$ cat config.mk
export PLATFORM = ihp-sg13g2
export DESIGN_NAME = tile_misr
export DESIGN_NICKNAME = d
export VERILOG_FILES = /design/src/rtl/tile_chk_pkg.sv /design/src/rtl/tile_misr.sv
export SDC_FILE = /design/constraint.sdc
export NUM_CORES = 1
export LEC_CHECK = 0
export ABC_AREA = 1
export BUFFER_PORTS_ARGS = -buffer_cell sg13g2_buf_2
export CAP_MARGIN = 25
export CORE_AREA = 20 20 83 86
export DETAILED_ROUTE_END_ITERATION = 7
export DIE_AREA = 0 0 103 106
export PLACE_DENSITY_LB_ADDON = 0.2
export SLEW_MARGIN = 5
export SYNTH_ARGS = -nofsm -noshare
export SYNTH_HDL_FRONTEND = slang
export SYNTH_SLANG_ARGS = --single-unit
$ cat constraint.sdc
create_clock -name vclk -period 0.8
set_input_delay 0.08 -clock vclk [all_inputs]
set_output_delay 0.08 -clock vclk [all_outputs]
set_load 0.05 [all_outputs]
$ cat src/rtl/tile_chk_pkg.sv
// Shared types and defaults for the tile-grid signature checker.
package tile_chk_pkg;

  typedef enum logic [1:0] {
    IDLE = 2'd0,
    RUN  = 2'd1,
    DONE = 2'd2
  } tile_state_e;

  localparam logic [15:0] SEED_DEFAULT = 16'hFFFF;
  localparam logic [15:0] POLY_DEFAULT = 16'h1021;

endpackage

$ cat src/rtl/tile_misr.sv
// Combinational MISR step: shift the signature left, fold in the polynomial
// when the outgoing MSB is set, then XOR in the 4-bit tile response.
module tile_misr
  import tile_chk_pkg::*;
#(
  parameter int                 SIG_W = 16,
  parameter logic [SIG_W-1:0]   POLY  = POLY_DEFAULT
) (
  input  logic [SIG_W-1:0] sig,
  input  logic [3:0]       resp,
  input  logic             en,
  output logic [SIG_W-1:0] sig_next
);

  logic [SIG_W-1:0] shifted;

  // Next signature when en is high; otherwise the current signature passes through.
  always_comb begin
    shifted  = {sig[SIG_W-2:0], 1'b0} ^ (sig[SIG_W-1] ? POLY : '0);
    sig_next = sig;
    if (en) begin
      sig_next = shifted ^ {{(SIG_W-4){1'b0}}, resp};
    end
  end

endmodule

$ cat ihp-sg13g2_excerpts/config.mk
# Some lines of ihp-sg13g2/config.mk
# The design's config.mk overrides what is set with ?=.
export DONT_USE_CELLS += \
sg13g2_lgcp_1 \
sg13g2_sighold \
sg13g2_slgcp_1 \
sg13g2_dfrbp_2
export CORE_MARGIN ?= 17.5
export PLACE_DENSITY ?= 0.65
export MIN_ROUTING_LAYER    ?= Metal2
export MAX_ROUTING_LAYER    ?= Metal5
$ cat ihp-sg13g2_excerpts/tech.lef
# Some lines of ihp-sg13g2/lef/sg13g2_tech.lef
LAYER Metal1
  TYPE ROUTING ;
  DIRECTION HORIZONTAL ;
  PITCH 0.42 ;
  WIDTH 0.16 ;
END Metal1
LAYER Metal2
  TYPE ROUTING ;
  DIRECTION VERTICAL ;
  PITCH 0.48 ;
  WIDTH 0.20 ;
END Metal2
LAYER Metal3
  TYPE ROUTING ;
  DIRECTION HORIZONTAL ;
  PITCH 0.42 ;
  WIDTH 0.20 ;
END Metal3
LAYER Metal4
  TYPE ROUTING ;
  DIRECTION VERTICAL ;
  PITCH 0.48 ;
  WIDTH 0.20 ;
END Metal4
LAYER Metal5
  TYPE ROUTING ;
  DIRECTION HORIZONTAL ;
  PITCH 0.42 ;
  WIDTH 0.20 ;
END Metal5
# Some lines of ihp-sg13g2/lef/sg13g2_stdcell.lef
SITE CoreSite
  CLASS CORE ;
  SIZE 0.48 BY 3.78 ;
END CoreSite
$ cat ihp-sg13g2_excerpts/setRC.tcl
# Some lines of ihp-sg13g2/setRC.tcl
# Resistance in kohm and capacitance in pF, per um of wire. Final timing uses extracted values instead.
set_layer_rc -layer Metal2 -resistance 2.53519E-03 -capacitance 1.69121E-04
set_layer_rc -layer Metal3 -resistance 1.54329E-03 -capacitance 1.82832E-04
set_layer_rc -layer Metal4 -resistance 6.31424E-04 -capacitance 1.66454E-04
set_layer_rc -layer Metal5 -resistance 6.84051E-04 -capacitance 8.57431E-05
set_wire_rc -signal -resistance 2.07259E-03 -capacitance 1.73072E-04
set_wire_rc -clock -resistance 2.48603E-03 -capacitance 1.44812E-04
$ cat ihp-sg13g2_excerpts/cells.lib
/* An excerpt, not the whole library; the values are those that the flow read. It holds, for a
   selection of cell families, the type with the most total area after synthesis. It also covers
   part of the worst setup path after layout. Some of that path's arcs have their delay table, in
   full. Further tables are examples, with their first few index points only. Everything else is
   left out. */
/* ihp-sg13g2/lib/sg13g2_stdcell_typ_1p20V_25C.lib */
library (sg13g2_stdcell_typ_1p20V_25C) {
  delay_model : table_lookup;
  capacitive_load_unit (1,pf);
  leakage_power_unit : "1pW";
  time_unit : "1ns";
  voltage_unit : "1V";
  nom_temperature : 25;
  nom_voltage : 1.2;
  operating_conditions (sg13g2_stdcell_typ_1p20V_25C) {
    process : 1;
    temperature : 25;
    voltage : 1.2;
  }
  power_lut_template (POWER_7x7ds1) {
    variable_1 : input_transition_time;
    variable_2 : total_output_net_capacitance;
  }
  lu_table_template (TIMING_DELAY_7x7ds1) {
    variable_1 : input_net_transition;
    variable_2 : total_output_net_capacitance;
  }
  cell (sg13g2_buf_16) {
    area : 45.36;
    cell_leakage_power : 1385.39;
    pin (X) {
      direction : "output";
      function : "A";
      max_capacitance : 4.8;
      internal_power () {
        related_pin : "A";
        rise_power (POWER_7x7ds1) {
          index_1 ("0.0186, 0.0966, 0.174");
          index_2 ("0.001, 0.3744, 0.624");
          values ( \
            "0.0732475, 0.0815123, 0.0820632", \
            "0.0720957, 0.0778322, 0.079736", \
            "0.073269, 0.076575, 0.0771449" \
          );
        }
      }
    }
    pin (A) {
      direction : "input";
      capacitance : 0.0170499;
    }
  }
  cell (sg13g2_buf_2) {
    area : 9.072;
    pin (X) {
      direction : "output";
      function : "A";
      max_capacitance : 0.6;
      timing () {
        related_pin : "A";
        timing_sense : positive_unate;
        timing_type : combinational;
        cell_rise (TIMING_DELAY_7x7ds1) {
          index_1 ("0.0186, 0.0966, 0.174, 0.3294, 0.6408, 1.263, 2.5074");
          index_2 ("0.001, 0.0468, 0.078, 0.1296, 0.216, 0.36, 0.6");
          values ( \
            "0.0560683, 0.126202, 0.169967, 0.241918, 0.362315, 0.562233, 0.895548", \
            "0.0935084, 0.164723, 0.20844, 0.280341, 0.400506, 0.601202, 0.934418", \
            "0.117733, 0.190429, 0.234213, 0.306203, 0.42641, 0.626761, 0.960431", \
            "0.152792, 0.229717, 0.272788, 0.344359, 0.46425, 0.664215, 0.997503", \
            "0.200937, 0.287749, 0.330368, 0.401223, 0.520785, 0.719891, 1.05289", \
            "0.26609, 0.368462, 0.411913, 0.48229, 0.601108, 0.800279, 1.13212", \
            "0.354724, 0.48041, 0.528316, 0.600564, 0.719995, 0.917843, 1.24889" \
          );
        }
      }
    }
    pin (A) {
      direction : "input";
      capacitance : 0.00261926;
    }
  }
  cell (sg13g2_inv_1) {
    area : 5.4432;
    cell_leakage_power : 63.0032;
    pin (Y) {
      direction : "output";
      function : "!(A)";
      max_capacitance : 0.3;
    }
    pin (A) {
      direction : "input";
      capacitance : 0.00286745;
    }
  }
  cell (sg13g2_nand2_1) {
    area : 7.2576;
    cell_leakage_power : 81.2456;
    pin (Y) {
      direction : "output";
      function : "!(A*B)";
      max_capacitance : 0.3;
      timing () {
        related_pin : "A";
        timing_sense : negative_unate;
        timing_type : combinational;
        cell_rise (TIMING_DELAY_7x7ds1) {
          index_1 ("0.0186, 0.0966, 0.174, 0.3294, 0.6408, 1.263, 2.5074");
          index_2 ("0.001, 0.0234, 0.039, 0.0648, 0.108, 0.18, 0.3");
          values ( \
            "0.022718, 0.0868603, 0.130096, 0.20142, 0.320847, 0.520133, 0.85146", \
            "0.0437056, 0.129513, 0.174291, 0.246105, 0.365471, 0.565524, 0.89649", \
            "0.0541793, 0.163308, 0.213434, 0.287968, 0.407899, 0.606988, 0.938816", \
            "0.0673349, 0.215685, 0.278617, 0.36541, 0.493274, 0.695091, 1.0268", \
            "0.0822709, 0.29173, 0.37664, 0.49014, 0.644312, 0.865312, 1.20561", \
            "0.0964593, 0.388683, 0.511224, 0.665425, 0.871485, 1.1448, 1.53076", \
            "0.10454, 0.507495, 0.681373, 0.905076, 1.19194, 1.56387, 2.05647" \
          );
        }
      }
      internal_power () {
        related_pin : "B";
        rise_power (POWER_7x7ds1) {
          index_1 ("0.0186, 0.0966, 0.174");
          index_2 ("0.001, 0.0234, 0.039");
          values ( \
            "0.00191815, 0.00206323, 0.00203896", \
            "0.00176814, 0.00192937, 0.00193448", \
            "0.00188254, 0.00186873, 0.00190522" \
          );
        }
      }
    }
    pin (A) {
      direction : "input";
      capacitance : 0.00288593;
    }
    pin (B) {
      direction : "input";
      capacitance : 0.00297812;
    }
  }
  cell (sg13g2_nand3_1) {
    area : 9.072;
    pin (Y) {
      direction : "output";
      function : "!(A*B*C)";
      max_capacitance : 0.3;
      timing () {
        related_pin : "B";
        timing_sense : negative_unate;
        timing_type : combinational;
        cell_fall (TIMING_DELAY_7x7ds1) {
          index_1 ("0.0186, 0.0966, 0.174, 0.3294, 0.6408, 1.263, 2.5074");
          index_2 ("0.001, 0.0234, 0.039, 0.0648, 0.108, 0.18, 0.3");
          values ( \
            "0.0533148, 0.188643, 0.281644, 0.435409, 0.692412, 1.12095, 1.83511", \
            "0.0793009, 0.223065, 0.316535, 0.470481, 0.727995, 1.15692, 1.87092", \
            "0.0964369, 0.254611, 0.349713, 0.504202, 0.761771, 1.19054, 1.9057", \
            "0.119542, 0.308527, 0.411013, 0.569884, 0.82877, 1.25777, 1.97299", \
            "0.151558, 0.395689, 0.514605, 0.689952, 0.960926, 1.39386, 2.10871", \
            "0.19783, 0.52577, 0.675432, 0.886294, 1.19177, 1.65365, 2.38264", \
            "0.268195, 0.709684, 0.911292, 1.18024, 1.55747, 2.09096, 2.88425" \
          );
        }
      }
    }
    pin (A) {
      direction : "input";
      capacitance : 0.00287977;
    }
    pin (B) {
      direction : "input";
      capacitance : 0.00300949;
    }
    pin (C) {
      direction : "input";
      capacitance : 0.00297917;
    }
  }
}
-- The excerpt's cells in the synthesized netlist
- instances and area (library cell ; number ; area (um^2)):
    nand2_1 ; 30 ; 217.7
    buf_16 ; 2 ; 90.7
    inv_1 ; 13 ; 70.8
    nand3_1 ; 6 ; 54.4
    types not in the excerpt (6) ; 15 ; 152.4
    all cells ; 66 ; 586.1

-- Worst setup path after layout, arc by arc
With extracted wires. A load is pins plus wire; the timer also models wire resistance, so a delay can differ from the table's value at that load.
- kind: input -> output
- input arrival: 0.0800 ns
- arc by arc (library cell ; pins ; edges ; input wire delay (ns) ; slew at the input (ns) ; load capacitance (pF) ; cell delay (ns)):
    buf_2 ; A->X ; rise->rise ; 0.0000 ; 0.0001 ; 0.0323 ; 0.0947
    buf_2 ; A->X ; rise->rise ; 0.0002 ; 0.0744 ; 0.0343 ; 0.1340
    nand3_1 ; B->Y ; rise->fall ; 0.0002 ; 0.0797 ; 0.0043 ; 0.0945
    nand2_1 ; A->Y ; fall->rise ; 0.0000 ; 0.0643 ; 0.0032 ; 0.0425
    buf_2 ; A->X ; rise->rise ; 0.0000 ; 0.0320 ; 0.0552 ; 0.1438
- arrival: 0.5913 ns
- data required time: 0.7200 ns
- setup slack: 0.1287 ns

==> run summary <==
### Status
* finished, final reports clean — status

### Timing
* 0 — number of hold-slack violations in the final timing report
* 0.839 — final worst path period share
* 0 — number of max-fanout violations in the final report
* false — unrepaired setup endpoints after global routing
* 0 — count of pins over their slew limit
* 119 ps — measured slew at the worst slew-check pin
* 1490 MHz — Fmax achieved
* 671 ps — time the worst path needs with I/O delays and setup
* 0.952 — normalized max-slew margin
* 0 — setup violators final
* 0 ps — sum of negative setup slack

### Yosys
* sg13g2_nand2_1 (37%), sg13g2_buf_16 (15%), sg13g2_inv_1 (12%), sg13g2_nand3_1 (9.3%), sg13g2_o21ai_1 (9.3%) — dominant cells by area after synthesis
* 0.139 — Compound-Gate Fraction of Synth Area
* 0.502 — post-synthesis simple-gate area fraction
* 586 um^2 — combined area of all synthesized cells
* 8.88 um^2 — average cell area after synthesis
* 0 — sequential element share of the synthesized area
* simple AND/OR/NAND/NOR gates — combinational family with the most area after synthesis
* sg13g2_nand2_1 — post-synth top area cell
* 66 — Post-Syn Instances
* 10 — number of unique standard cell types used by synthesis
* 0 — Yosys Warn Count
* 0 — XOR/XNOR share of the synthesized area
* 0.372 — share of the synthesized area in the top cell type
* 0.0310 — mux cell area share after synthesis
* 87 — post-synth net total

### GRT
* 0 — final global-route overflow total
* 0 — number of antenna violations at the first check in global routing
* 3.01 mm — global-route wire length before repair
* 0.0251 — GRT Total Usage
* 479 — number of global-route vias before repair
* 9 — pin count of the biggest net entering global routing

### Worst setup path
* sg13g2_buf_2 — most numerous cell on the critical path
* 720 ps — required time worst endpoint
* primary input to primary output — type of the worst setup path
* 7 — crit-path max FO
* primary input — Setup crit start kind
* 590 ps — worst path arrival time
* sg13g2_buf_2 — Worst path slowest cell
* 140 ps — peak per-stage delay on the critical path
* buf_2 -> buf_2 -> nand3_1 -> nand2_1 -> buf_2 — series of cell instances along the critical path
* 3 — number of buffer and inverter instances along the worst setup path
* primary output — critical path endpoint category
* buffers and inverters — kind of cell adding the most delay to the critical path

### Power and ir drop
* 317 mW/mm^2 — power per unit of standard cell area
* 0.999 — part of the total power dissipated in combinational logic
* 185 nW — static leakage
* 0 — fraction of power consumed by sequential logic
* 0.000179 W — switching pwr
* combinational cells — leading power group
* 0.670 — switching share of power
* 0.000266 W — post-layout power
* 0.938 mV — Max VDD drop
* 0.0000877 W — internal power contribution
* 0.000266 W — Comb group
* 0 W — Flop+latch power

### Floorplan
* 106 um — y dimension of the die
* 0.0109 mm^2 — Die Area
* 0.00377 mm^2 — Core ar.
* 0 — number of tap cells inserted
* 16 — placement row count
* 37 — count of boundary I/O pins
* 0.155 — starting density of the core
* 103 um — x dimension of the die

### Routing
* 2 — First-pass DRT Iterations
* Metal3 — highest signal layer in the routed design
* 463 — via count
* 0 — Detail Route Antenna Nets
* 2.02 mm — Final Routed Wirelength
* 0 um — Metal4 wire length
* 0 — number of design rule violations left after detail routing
* 4.45 — routed via count divided by cell count
* 23 — initial DRC count
* 19.4 um — average wire length per cell after detail routing
* 836 um — length of routed Metal3 wiring
* 1.18 mm — Metal2 wire length

### Final layout
* 0 — # diodes
* 289 — fillcell total
* 0 — number of sequential cells in the layout
* 840 um^2 — final cell area excluding filler cells
* 43.3% — Layout Area Growth over Synthesis
* 127 — Final #Nets
* 0 — clock buffer instance count of the final layout
* 0 um^2 — area taken by flip-flops and latches
* 394 um^2 — footprint of the multi-input gates
* 0.385 — proportion of layout cells with a drive suffix above 1

### Placed design
* 838 um^2 — placement-stage cell area
* 37 — IO Port Bufs
* 1.82 mm — detailed placer's ending HPWL
* 0.521 — routability cong.

### Clocking
* 0 — number of buffers added to fix hold violations after cts
* 0 — number of buffers added for setup after CTS

### Run
* 0 — Max-cap violations

### Worst hold path
* primary input to primary output — worst min path class

## cells in the mapped netlist, drive strengths merged
library cell	instances
inv	14
nor2	3
nand3	6
buf	3
a21oi	3
mux2	1
o21ai	6
nand2	30
## area by class of cell
cell class / count / area share
multi-input cells: 49 / 0.469
repair buffers: 41 / 0.438
inverters: 14 / 0.0929
## tightest hold or removal path, stage by stage
cell and delay, ps:
sg13g2_buf_2 60, sg13g2_nor2_1 30, sg13g2_a21oi_1 40, sg13g2_buf_2 150
## per-layer routing
| metal | global-route usage | vias up |
|---|---|---|
| Metal5 | 0 | - |
| Metal4 | 0 | 0 |
| Metal3 | 0.0382 | 0 |
| Metal2 | 0.0667 | 190 |
| Metal1 | - | 273 |
## path summary, 6_finish.rpt
check	start	end	slack [ps]	depth (start not counted)
worst max-delay path	en	sig_next[5]	130	5
worst min-delay path	sig[8]	sig_next[8]	430	4
## cell families (layout without fill, tap and decap cells)
logic type / Yosys count / after routing
AOI/OAI and AO/OA: 9 / 9
and+or+nand+nor: 39 / 39
buffers and inverters: 17 / 55
muxes: 1 / 1
## stage by stage
stage,cells,setup WS [ps],hold WS (ps),utilization
floorplan,66,90.7,347,-
global placement,104,96.5,433,0.222
detailed placement,104,89.0,432,0.222
CTS,104,86.9,432,0.222
global route,104,64.6,447,0.223
finish,104,129,433,0.223
## placed cells by master, fill, tap and decap left out
cell | Yosys | routed
sg13g2_nand3_1 | 6 | 6
sg13g2_inv_2 | 1 | 1
sg13g2_nand2_1 | 30 | 30
sg13g2_buf_2 | 0 | 39
sg13g2_nor2_1 | 3 | 3
sg13g2_mux2_1 | 1 | 1
sg13g2_a21oi_1 | 3 | 3
sg13g2_inv_1 | 13 | 13
sg13g2_buf_1 | 0 | 2
sg13g2_o21ai_1 | 6 | 6
## timing repair
| action | CTS | global route |
|---|---|---|
| setup endpoints to repair | 0 | 1 |
| endpoints found under the hold margin | 0 | 0 |
| resized for setup | 0 | 1 |
## power groups by stage
stage	Clock (W)	Sequential, W	Combinational, W
global route	0	0	0.000288
CTS	0	0	0.000271
floorplan	0	0	0.000190
global placement	0	0	0.000268
detailed placement	0	0	0.000270
Note: power is estimated with default switching activity, not from simulation.
